`config.mk`:
```
export PLATFORM = asap7
export DESIGN_NAME = multiplier_16x16b_iter
export DESIGN_NICKNAME = d
export VERILOG_FILES = /design/src/rtl/multiplier_16x16b_iter.sv
export SDC_FILE = /design/constraint.sdc
export NUM_CORES = 1
export LEC_CHECK = 0
export BUFFER_PORTS_ARGS = -buffer_cell BUFx4_ASAP7_75t_R
export CAP_MARGIN = 30
export CORE_UTILIZATION = 45
export CORNER = BC
export CTS_CLUSTER_SIZE = 14
export DETAILED_ROUTE_END_ITERATION = 8
export MAX_ROUTING_LAYER = M5
export PLACE_DENSITY = 0.65
export SYNTH_ARGS = -nofsm -noshare
export SYNTH_HDL_FRONTEND = slang
export SYNTH_SLANG_ARGS = --single-unit
export TNS_END_PERCENT = 20
```
`constraint.sdc`:
```
# times in ps, capacitances in fF
create_clock -name clk -period 1250 [get_ports clk]
set_input_delay 250 -clock clk [delete_from_list [all_inputs] [get_ports clk]]
set_output_delay 250 -clock clk [all_outputs]
set_load 0.5 [all_outputs]
```
`src/rtl/multiplier_16x16b_iter.sv`:
```
// Iterative 16x16 -> 16-bit (low half) multiplier with val/rdy handshakes.
// Two multiplier bits are retired per cycle through a combinational 2x16
// partial-product unit, so every operation takes exactly 8 CALC cycles.

// Combinational 2x16 partial product: prod = in0 * in1 (mod 2^16).
module Multiplier_2x16b_GL (
    input  logic [15:0] in0,
    input  logic [1:0]  in1,
    output logic [15:0] prod
);

    // Select 0, in0, 2*in0 or 3*in0 from the two multiplier bits.
    always_comb begin
        prod = 16'h0000;
        case (in1)
            2'd0:    prod = 16'h0000;
            2'd1:    prod = in0;
            2'd2:    prod = in0 << 1;
            2'd3:    prod = in0 + (in0 << 1);
            default: prod = 16'h0000;
        endcase
    end

endmodule

module multiplier_16x16b_iter (
    input  logic        clk,
    input  logic        rst,
    input  logic        in_val,
    output logic        in_rdy,
    input  logic [15:0] in0,
    input  logic [15:0] in1,
    output logic        out_val,
    input  logic        out_rdy,
    output logic [15:0] prod
);

    typedef enum logic [1:0] {
        IDLE = 2'd0,
        CALC = 2'd1,
        DONE = 2'd2
    } state_t;

    state_t      state;
    state_t      state_nxt;

    // Only the low 16 bits of the product are kept, and those are identical
    // for signed and unsigned operands, so the datapath stays unsigned.
    logic [15:0] a;
    logic [15:0] b;
    logic [15:0] acc;
    logic [2:0]  cnt;
    logic [15:0] pp;

    Multiplier_2x16b_GL u_pp (
        .in0  (a),
        .in1  (b[1:0]),
        .prod (pp)
    );

    // State register; reset always returns to IDLE, aborting any operation.
    always_ff @(posedge clk) begin
        if (rst) begin
            state <= IDLE;
        end else begin
            state <= state_nxt;
        end
    end

    // Next-state and handshake decode; outputs depend on state only.
    always_comb begin
        state_nxt = state;
        in_rdy    = 1'b0;
        out_val   = 1'b0;
        case (state)
            IDLE: begin
                in_rdy = 1'b1;
                if (in_val) begin
                    state_nxt = CALC;
                end
            end
            CALC: begin
                // Fixed 8 iterations; no early exit when b runs out of ones.
                if (cnt == 3'd7) begin
                    state_nxt = DONE;
                end
            end
            DONE: begin
                out_val = 1'b1;
                if (out_rdy) begin
                    state_nxt = IDLE;
                end
            end
            default: begin
                state_nxt = IDLE;
            end
        endcase
    end

    // Shift-and-add datapath: load on accept, accumulate while in CALC, hold otherwise.
    always_ff @(posedge clk) begin
        if (rst) begin
            a   <= 16'h0000;
            b   <= 16'h0000;
            acc <= 16'h0000;
            cnt <= 3'd0;
        end else begin
            case (state)
                IDLE: begin
                    if (in_val) begin
                        a   <= in0;
                        b   <= in1;
                        acc <= 16'h0000;
                        cnt <= 3'd0;
                    end
                end
                CALC: begin
                    acc <= acc + pp;
                    a   <= a << 2;
                    b   <= b >> 2;
                    cnt <= cnt + 3'd1;
                end
                default: begin
                    a   <= a;
                    b   <= b;
                    acc <= acc;
                    cnt <= cnt;
                end
            endcase
        end
    end

    assign prod = acc;

endmodule

```
==> results of run 1 <==
## power breakdown
group	leakage, nW	switching [mW]	total [mW]	internal, mW
clock network	0.672	0.0267	0.0391	0.0123
logic	39.1	0.0309	0.0633	0.0323
registers	8.59	0.0111	0.0801	0.0690
## cells in the mapped netlist
| cell | count |
|---|---|
| AND3x1 | 23 |
| AOI21x1 | 11 |
| AND4x1 | 12 |
| INVx1 | 53 |
| OR4x1 | 18 |
| BUFx2 | 41 |
| OA211x2 | 41 |
| OR2x2 | 14 |
| BUFx3 | 7 |
| OA31x2 | 3 |
| XNOR2x2 | 16 |
| OA222x2 | 1 |
| AND5x1 | 4 |
| OR5x1 | 4 |
| AOI211x1 | 31 |
| XOR2x2 | 3 |
| FAx1 | 4 |
| AO32x1 | 8 |
| AO31x2 | 2 |
| OR3x1 | 28 |
| AOI221x1 | 1 |
| AO22x1 | 4 |
| AO221x1 | 2 |
| NOR2x1 | 18 |
| NAND3x1 | 3 |
| NOR3x1 | 7 |
| MAJx2 | 3 |
| BUFx6f | 2 |
| OA21x2 | 37 |
| OAI21x1 | 8 |
| OAI22x1 | 8 |
| NAND2x1 | 46 |
| OR3x2 | 1 |
| AOI22x1 | 6 |
| AND2x2 | 28 |
| OA221x2 | 1 |
| AO211x2 | 3 |
| DFFHQNx1 | 53 |
| AO21x2 | 1 |
| OA22x2 | 8 |
| AO21x1 | 29 |
## through the flow
step	hold WS [ps]	setup WS (ps)	instances
global route	41.7	698	698
finish	40.8	716	698
detailed placement	39.3	717	690
global placement	39.3	728	689
CTS	40.7	719	698
floorplan	38.2	796	593
## final cells by class
| class | instances | area share, % |
|---|---|---|
| Clock buffer | 5 | 0.658 |
| Inverter | 53 | 2.99 |
| Clock inverter | 3 | 0.997 |
| Timing Repair Buffer | 55 | 7.50 |
| Sequential cell | 53 | 19.9 |
| Tap cell | 92 | 3.46 |
| Multi-Input combinational cell | 437 | 64.5 |
## registers in the layout (all words and copies together) (netlist names)
| register | count |
|---|---|
| b | 16 |
| a | 16 |
| state | 2 |
| cnt | 3 |
| prod | 16 |
## routing by layer
layer / vias up / routed length, um
M1: 2179 / -
M2: 3112 / 617
M3: 264 / 780
M4: 39 / 101
M5: 0 / 39
M6: 0 / 0
M7: - / 0
## cells by family (layout without fill, tap and decap cells)
| logic type | count (synthesis) | in the layout | share of synthesized area [%] |
|---|---|---|---|
| simple gates | 206 | 206 | 27.1 |
| buf+inv | 103 | 116 | 8.68 |
| xor+xnor | 19 | 19 | 4.26 |
| fa+ha+maj | 7 | 7 | 1.69 |
| compound gates | 205 | 205 | 36.6 |
| flops | 53 | 53 | 21.6 |
## worst paths after layout
| check | start | endpoint | cells after the start |
|---|---|---|---|
| setup / recovery | b[0]$_SDFFE_PP0P_ | prod[13]$_SDFFE_PP0P_ | 18 |
| hold / removal | b[8]$_SDFFE_PP0P_ | b[8]$_SDFFE_PP0P_ | 1 |
| setup reg to reg | b[0]$_SDFFE_PP0P_ | prod[13]$_SDFFE_PP0P_ | 18 |
| hold reg to reg | b[8]$_SDFFE_PP0P_ | b[8]$_SDFFE_PP0P_ | 1 |
==> impl_results.md, run 1 <==
* Max-cap viol count at 0
* Dpl hpwl at 1100 um
* Cell Area, Synth at 71.6 um^2
* Post-CTS resize count at 0
* Top post-synthesis cells by area: DFFHQNx1 (22%), AOI211x1 (7.6%), OA211x2 (6.7%)
* Largest delay share family, worst path: compound AO/OA/AOI/OAI gates
* Fin crit share at 42.7%
* Worst relative slew slack at 55.8%
* Fin area at 77.5 um^2
* Floorplan core area at 156 um^2
* Via Count at 5,594
* Status: completed
* Initial DRC count at 183
* Site row count at 46
* Cell count after synthesis at 593
* Grt M2 use at 20.3%
* Final layout net count at 645
* CTS sink cnt at 53
* Crit Path Category: register to register
* Nature of the critical path startpoint: register
* TritonCTS clock tree: built
* Reg-to-reg slack, setup at 716 ps
* Sequential area share after synthesis at 21.6%
* Final hold viol count at 0
* Crit path max-delay cell type: DFFHQNx1
* M4 usage at 2.24%
* Area delta synth->final at 8.31%
* Clock transition at path regs at 27 ps
* CTS Buffer Depth at 2
* Post-Syn Nets at 633
* Worst vdd ir at 0.699 mV
* WP buf/inv at 4
* Initial core utilization at 45.8%
* Share of cells above drive strength 1 at 37.3%
* Crit path max fanout at 21
* Worst-path cell chain: INVx1 -> OA211x2 -> OR2x2 -> FAx1 -> INVx1 -> FAx1 -> INVx1 -> FAx1 -> INVx1 -> FAx1 -> MAJx2 -> AO211x2 -> AO31x2 -> OA31x2 -> OA21x2 -> XNOR2x2 -> OA211x2 -> AOI211x1
* Largest net degree at the start of global routing at 41
* GRT Total Usage at 11.5%
* Global-route wire length before repair at 2480 um
* Num ports at 54
* Fin crit period at 534 ps
* Fill count at 847
* Grt M3 use at 18.3%
* Largest stage delay on the critical path at 92 ps
* CTS buffer count at 5
* Die width at 14.6 um
* Clock Skew at 3.65 ps
* Routed Antenna Nets at 0
* Worst slew pin tran at 141 ps
* Syn. warnings at 1
* Grt ovf at 0
* Sequential cell area at 15.5 um^2
* # DRC at 0
* Multi-input logic area at 50.0 um^2
* Vias per cell at 8.01
* Pwr/cell area at 2350 nW/um^2
* Hold_buf cts at 0
* Commonest non-fill, non-tap cell in the layout: BUFx4
* Layer with the highest usage: M2
* Final setup viols at 0
* Top cell type's share of synthesized area at 21.6%
* H-Tree Depth at 2
* RSZ-0062 raised after global routing: false
* Critical Path Sink Type: register
* WL final at 1540 um
* Slew Limit Fails at 0
* TNS Setup at 0 ps
* Area post-placement at 76.3 um^2
* Routed length per instance at 2.20 um
* Total power at 182 uW
* Port buffer count at 53
* Drt pass-1 iters at 4
* Synth Area per Inst at 0.121 um^2
* Fmax at 1870 MHz
* Most frequent cells in the layout: BUFx4 (58), INVx1 (53), DFFHQNx1 (53)
* Root buf cell: BUFx4
* Yosys cell types at 41
* Synth area leader: DFFHQNx1
* Flip-flop and latch count after synthesis at 53
* Die area at 214 um^2
* Gpl congestion at 0.565
* Critical Path RT at 1286 ps
* Vias in the first global route at 5,087
* Leakage at 48.4 nW
* CP Data Arrival Time at 570 ps
* Diodes inserted at 0
* Skew-Pair Late Insertion Delay at 47 ps
* Final core utilization at 49.6%
* Die Ht at 14.6 um
* Post-CTS setup buffers at 0
* Worst hold path class: register to register
Note: power is estimated with default switching activity, not from simulation.
==> run 2, diff against run 1 <==
--- a/config.mk
+++ b/config.mk
@@ -12,7 +12,7 @@
 export CTS_CLUSTER_SIZE = 14
 export DETAILED_ROUTE_END_ITERATION = 8
 export MAX_ROUTING_LAYER = M5
-export PLACE_DENSITY = 0.65
+export PLACE_DENSITY = 0.68
 export SYNTH_ARGS = -nofsm -noshare
 export SYNTH_HDL_FRONTEND = slang
 export SYNTH_SLANG_ARGS = --single-unit
==> constraint.sdc (replaced) <==
# times in ps, capacitances in fF
create_clock -name clk -period 465 [get_ports clk]
set_input_delay 93 -clock clk [delete_from_list [all_inputs] [get_ports clk]]
set_output_delay 93 -clock clk [all_outputs]
set_load 0.5 [all_outputs]
==> run 2 against run 1 <==
Fmax rose by 23%. Total power rose to 2.7 times the previous value. Largest power group unchanged. Via count fell by 0.80%. Final area rose by 1.1%. Sequential share of layout area fell by 0.22 points. Hold slack got worse by 0.058 ps. Flip-flop and latch count did not move. Critical endpoint unchanged. Count of clock-buffer cells in the layout did not move. Sequential power rose to 2.6 times the previous value. Final cell count rose by 1.7%. Wire length fell by 1.9%. Die area did not move.
==> impl_results.md, run 2 (same netlist as run 1, synthesis figures left out) <==
* Skew-Pair Late Insertion Delay at 48 ps (about the same)
* Diodes inserted at 0 (unchanged)
* WL M2 at 600 um (-2.8%)
* Fmax at 2310 MHz (+23%)
* Post-CTS resize count at 0 (unchanged)
* Most frequent cells in the layout: BUFx4 (58), INVx1 (53), DFFHQNx1 (53)
* Routed Antenna Nets at 0 (unchanged)
* Min Hold Slack at 40.8 ps (-0.0583 ps)
* H-Tree Depth at 2 (unchanged)
* Worst-path cell chain: INVx1 -> OA211x2 -> OR2x2 -> FAx1 -> INVx1 -> FAx1 -> INVx1 -> FAx1 -> INVx1 -> FAx1 -> MAJx2 -> AO211x2 -> AO31x2 -> OA31x2 -> OA21x2 -> XNOR2x2 -> OA211x2 -> AOI211x1
* Gpl congestion at 0.624 (+11%)
* Root buf cell: BUFx4
* Fin crit share at 93.0% (+50 points)
* Grt M2 use at 19.6% (-0.73 points)
* WP buf/inv at 4 (unchanged)
* Clock transition at path regs at 25 ps (about the same)
* WL final at 1510 um (-1.9%)
* Worst hold path class: register to register
* Die Ht at 14.6 um (unchanged)
* Drt pass-1 iters at 4 (unchanged)
* Worst relative slew slack at 62.5% (+6.7 points)
* Post-CTS setup buffers at 0 (unchanged)
* TritonCTS clock tree: built
* Max-cap viol count at 0 (unchanged)
* Hold_buf cts at 0 (unchanged)
* Crit path max-delay cell type: DFFHQNx1
* GRT Total Usage at 11.1% (-0.40 points)
* Fill count at 845 (-0.24%)
* RSZ-0062 raised after global routing: false
* Die width at 14.6 um (unchanged)
* Num ports at 54 (unchanged)
* Slew Limit Fails at 0 (unchanged)
* Routed length per instance at 2.13 um (-3.5%)
* Largest delay share family, worst path: compound AO/OA/AOI/OAI gates
* Status: completed
* M4 wire length at 103 um (+2.0%)
* CTS buffer count at 5 (unchanged)
* TNS Setup at 0 ps (unchanged)
* Final layout net count at 657 (+1.9%)
* Vias per cell at 7.82 (-2.5%)
* Pwr/cell area at 6260 nW/um^2 (+170%)
* CTS Buffer Depth at 2 (unchanged)
* Site row count at 46 (unchanged)
* M4 usage at 2.02% (-0.22 points)
* CTS sink cnt at 53 (unchanged)
* Leakage at 49.3 nW (+1.9%)
* Final hold viol count at 0 (unchanged)
* Die area at 214 um^2 (unchanged)
* Area delta synth->final at 9.53%
* Port buffer count at 53 (unchanged)
* Largest net degree at the start of global routing at 44 (+7.3%)
* Crit path max fanout at 8 (-62%)
* Share of cells above drive strength 1 at 38.5% (+1.2 points)
* Commonest non-fill, non-tap cell in the layout: BUFx4
* Reg-to-reg slack, setup at 32 ps (-684 ps)
* Largest stage delay on the critical path at 59 ps (-33 ps)
* Crit Path Category: register to register
* Critical Path Sink Type: register
* CP Data Arrival Time at 468 ps (-102 ps)
* Grt M3 use at 17.9% (-0.39 points)
* Fin crit period at 433 ps (-101 ps)
* Clock Skew at 4.02 ps (+0.373 ps)
* Dpl hpwl at 1080 um (-1.7%)
* Final setup viols at 0 (unchanged)
* Via Count at 5,549 (-0.80%)
* Worst vdd ir at 2.26 mV (+220%)
* Grt ovf at 0 (unchanged)
* Critical Path RT at 500 ps (-786 ps)
* Nature of the critical path startpoint: register
* Global-route wire length before repair at 2420 um (-2.4%)
* # DRC at 0 (unchanged)
* Layer with the highest usage: M2
* Initial core utilization at 45.8% (unchanged)
* Worst slew pin tran at 120 ps (-21.4 ps)
* Initial DRC count at 164 (-10%)
* Routed wl M3 at 771 um (-1.2%)
* Floorplan core area at 156 um^2 (unchanged)
* Vias in the first global route at 5,151 (+1.3%)
==> run 2: changes by cell type in the layout (fill, tap and decap cells not counted), sizes merged <==
cell	change
BUF	+12
==> run 2: routing by layer <==
metal | vias to the layer above | share of wire [%]
M7 | - | 0
M4 | 33 | 6.8
M3 | 249 | 51
M2 | 3065 | 40
M5 | 0 | 2.3
M6 | 0 | 0
M1 | 2202 | -
==> run 2: final timing paths <==
| check | from | end | cells past startpoint |
|---|---|---|---|
| worst max-delay path | b[0]$_SDFFE_PP0P_ | prod[13]$_SDFFE_PP0P_ | 18 |
| worst min-delay path | b[3]$_SDFFE_PP0P_ | b[3]$_SDFFE_PP0P_ | 1 |
| worst max register to register | b[0]$_SDFFE_PP0P_ | prod[13]$_SDFFE_PP0P_ | 18 |
| worst min register to register | b[3]$_SDFFE_PP0P_ | b[3]$_SDFFE_PP0P_ | 1 |
==> run 2: through the flow <==
stage | power, mW | std cells | cell area, um^2 | setup WS (ps) | util [%]
finish | 0.491 | 710 | 78.4 | 32.3 | 50.2
global route | 0.506 | 710 | 78.4 | 19.0 | 50.2
CTS | 0.493 | 710 | 78.4 | 33.3 | 50.2
detailed placement | 0.394 | 702 | 77.1 | 31.8 | 49.4
global placement | 0.392 | 702 | 77.1 | 39.7 | 49.4
floorplan | 0.368 | 593 | 71.6 | 11.2 | -
==> run 2: layout make-up <==
class,count,area (um^2),area share (%)
multi-input cells,437,50.0,63.7
flip-flops and latches,53,15.5,19.7
repair buffers,67,6.69,8.53
well taps,92,2.68,3.42
inverters,53,2.32,2.96
clock inverters,3,0.773,0.985
clock buffers,5,0.510,0.651
==> run 2: where the power goes <==
part	total [mW]	switching, mW	internal (mW)
registers	0.205	0.0200	0.185
logic	0.182	0.0929	0.0891
clock network	0.103	0.0702	0.0331
total	0.491	0.183	0.308
==> run 2: worst register-to-register path: stages (launching register included) <==
cell	delay, ps
DFFHQNx1	59
INVx1	14
OA211x2	30
OR2x2	19
FAx1	17
INVx1	12
FAx1	17
INVx1	12
FAx1	27
INVx1	15
FAx1	28
MAJx2	29
AO211x2	21
AO31x2	18
OA31x2	26
OA21x2	19
XNOR2x2	26
OA211x2	23
AOI211x1	11
==> run 3, diff against run 2 <==
--- a/config.mk
+++ b/config.mk
@@ -6,7 +6,7 @@
 export NUM_CORES = 1
 export LEC_CHECK = 0
 export BUFFER_PORTS_ARGS = -buffer_cell BUFx4_ASAP7_75t_R
-export CAP_MARGIN = 30
+export CAP_MARGIN = 20
 export CORE_UTILIZATION = 45
 export CORNER = BC
 export CTS_CLUSTER_SIZE = 14
==> constraint.sdc (replaced) <==
# times in ps, capacitances in fF
create_clock -name clk -period 360 [get_ports clk]
set_input_delay 72 -clock clk [delete_from_list [all_inputs] [get_ports clk]]
set_output_delay 72 -clock clk [all_outputs]
set_load 0.5 [all_outputs]
==> run 3 against run 2 <==
The flow now finishes with violations (setup timing). Clock skew rose by 0.12 ps. Worst setup slack lost 72 ps. Register-to-register slack got worse by 72 ps. Hold slack worse by 0.20 ps. Final area is 5.5% higher. First-iteration DRC count fell by 6.7%. Die area stayed put. Critical endpoint unchanged. Non-clock buffer count is 44 higher. Clock power increased by 31%. Largest cell class unchanged. Final cell count up 6.2%. Total power up 34%.
==> impl_results.md, run 3 (same netlist as run 1, synthesis figures left out) <==
* Status: finished, violations left
* Vias in the first global route at 5,407 (+5.0%)
* Die width at 14.6 um (unchanged)
* CP Data Arrival Time at 436 ps (-32 ps)
* Clock Skew at 4.14 ps (+0.121 ps)
* Floorplan core area at 156 um^2 (unchanged)
* CTS sink cnt at 53 (unchanged)
* Die area at 214 um^2 (unchanged)
* Share of cells above drive strength 1 at 43.1% (+4.5 points)
* Grt ovf at 0 (unchanged)
* Worst-path cell chain: INVx3 -> OA211x2 -> OR2x2 -> FAx1 -> INVx1 -> FAx1 -> INVx1 -> FAx1 -> INVx1 -> FAx1 -> MAJx2 -> AO211x2 -> AO31x2 -> OA31x2 -> OA21x2 -> XNOR2x2 -> OA211x2 -> AOI211x1
* Fill count at 824 (-2.5%)
* Largest stage delay on the critical path at 52 ps (-7 ps)
* Cell mode on critical path: FAx1
* Critical Path Sink Type: register
* Skew-Pair Late Insertion Delay at 49 ps (about the same)
* Worst vdd ir at 2.27 mV (+0.49%)
* Root buf cell: BUFx4
* Dpl hpwl at 1160 um (+6.9%)
* Fin crit period at 400 ps (-32.7 ps)
* Hold_buf cts at 0 (unchanged)
* Vias per cell at 7.52 (-3.7%)
* Slew Limit Fails at 0 (unchanged)
* Diodes inserted at 0 (unchanged)
* Leakage at 54.9 nW (+11%)
* Area delta synth->final at 15.5%
* RSZ-0062 raised after global routing: true
* Port buffer count at 53 (unchanged)
* CTS Buffer Depth at 2 (unchanged)
* Sequential cell area at 15.5 um^2 (about the same)
* Pwr/cell area at 7950 nW/um^2 (+27%)
* Most frequent cells in the layout: BUFx4 (58), DFFHQNx1 (52), INVx1 (51)
* Critical Path RT at 396 ps (-104 ps)
* Initial DRC count at 153 (-6.7%)
* TritonCTS clock tree: built
* Die Ht at 14.6 um (unchanged)
* Crit path max fanout at 4 (-4)
* Final hold viol count at 0 (unchanged)
* Initial core utilization at 45.8% (unchanged)
* Fin crit share at 111% (+18 points)
* CTS buffer count at 5 (unchanged)
* Num ports at 54 (unchanged)
* M4 usage at 1.94% (-0.075 points)
* GRT Total Usage at 11.8% (+0.68 points)
* H-Tree Depth at 2 (unchanged)
* Min Hold Slack at 40.6 ps (-0.199 ps)
* # DRC at 0 (unchanged)
* Nature of the critical path startpoint: register
* Commonest non-fill, non-tap cell in the layout: BUFx4
* Crit Path Category: register to register
* Area post-placement at 81.0 um^2 (+5.0%)
* Final layout net count at 701 (+6.7%)
* Clock transition at path regs at 25 ps (about the same)
* Grt M3 use at 19.3% (+1.4 points)
* Largest net degree at the start of global routing at 51 (+16%)
* Post-route setup slack at -40.0 ps (-72.3 ps)
* Via Count at 5,672 (+2.2%)
* Routed length per instance at 2.07 um (-2.7%)
* Grt M2 use at 20.4% (+0.77 points)
* Crit path max-delay cell type: DFFHQNx2
* Worst relative slew slack at 57.9% (-4.6 points)
* Layer with the highest usage: M2
* Multi-input logic area at 50.0 um^2 (unchanged)
* Site row count at 46 (unchanged)
* Worst slew pin tran at 135 ps (+14.9 ps)
* Gpl congestion at 0.619 (-0.77%)
* Fin area at 82.7 um^2 (+5.5%)
* Placed insts at 742 (+5.7%)
* Post-Layout Cell Count at 754 (+6.2%)
* WL final at 1560 um (+3.4%)
* TNS Setup at -186 ps (-186 ps)
* Worst hold path class: register to register
* Routed Antenna Nets at 0 (unchanged)
* Global-route wire length before repair at 2550 um (+5.5%)
* Setup WS pre-CTS at -37.5 ps (-69.3 ps)
* Fmax at 2500 MHz (+8.2%)
* Final setup viols at 7 (+7)
* Failing checks: setup timing
* Max-cap viol count at 0 (unchanged)
* Drt pass-1 iters at 4 (unchanged)
## run 3: path summary, 6_finish.rpt
| kind | from | to | slack, ps | cells after the start |
|---|---|---|---|---|
| hold reg to reg | b[2]$_SDFFE_PP0P_ | b[2]$_SDFFE_PP0P_ | 41 | 1 |
| setup reg to reg | b[1]$_SDFFE_PP0P_ | prod[13]$_SDFFE_PP0P_ | -40 | 18 |
| hold / removal | b[2]$_SDFFE_PP0P_ | b[2]$_SDFFE_PP0P_ | 41 | 1 |
| setup / recovery | b[1]$_SDFFE_PP0P_ | prod[13]$_SDFFE_PP0P_ | -40 | 18 |
## run 3: repair_timing
action                                  4_1_cts  5_1_grt
gates resized for setup                       4        0
hold endpoints to repair                      0        0
endpoints found under the setup margin        6        8
setup buffers                                 2        2
pin swaps                                    13        7
## run 3: worst max-delay path, delay by kind of cell, from the launching register on
kind	cells	cell delay (ps)
adders and majority gates	5	103
DFF	1	52
xor gates and xnor gates	1	26
buffers and inverters	4	48
AOI/OAI and AO/OA	7	140
and+or+nand+nor	1	18
## run 3: power by group
part	total [mW]	internal, mW	switching (mW)
clock network	0.135	0.0428	0.0923
registers	0.260	0.240	0.0200
logic	0.263	0.132	0.131
## run 3: per-stage QoR
| step | power [mW] | utilization (%) |
|---|---|---|
| finish | 0.657 | 52.9 |
| global route | 0.679 | 52.9 |
| CTS | 0.660 | 52.8 |
| detailed placement | 0.529 | 51.8 |
| global placement | 0.526 | 51.8 |
| floorplan | 0.477 | - |
## run 3: final cells by class
type / instances / share of cell area, %
repair buffers: 111 / 13.2
well taps: 92 / 3.24
clock inverters: 3 / 0.934
clock buffers: 5 / 0.617
multi-input cells: 437 / 60.4
flip-flops and latches: 53 / 18.7
inverters: 53 / 2.86
## run 3: per-layer routing
layer / vias up / routed length, um
M1: 2290 / -
M2: 3105 / 621
M3: 239 / 806
M4: 38 / 96
M5: 0 / 35
M6: 0 / 0
M7: - / 0
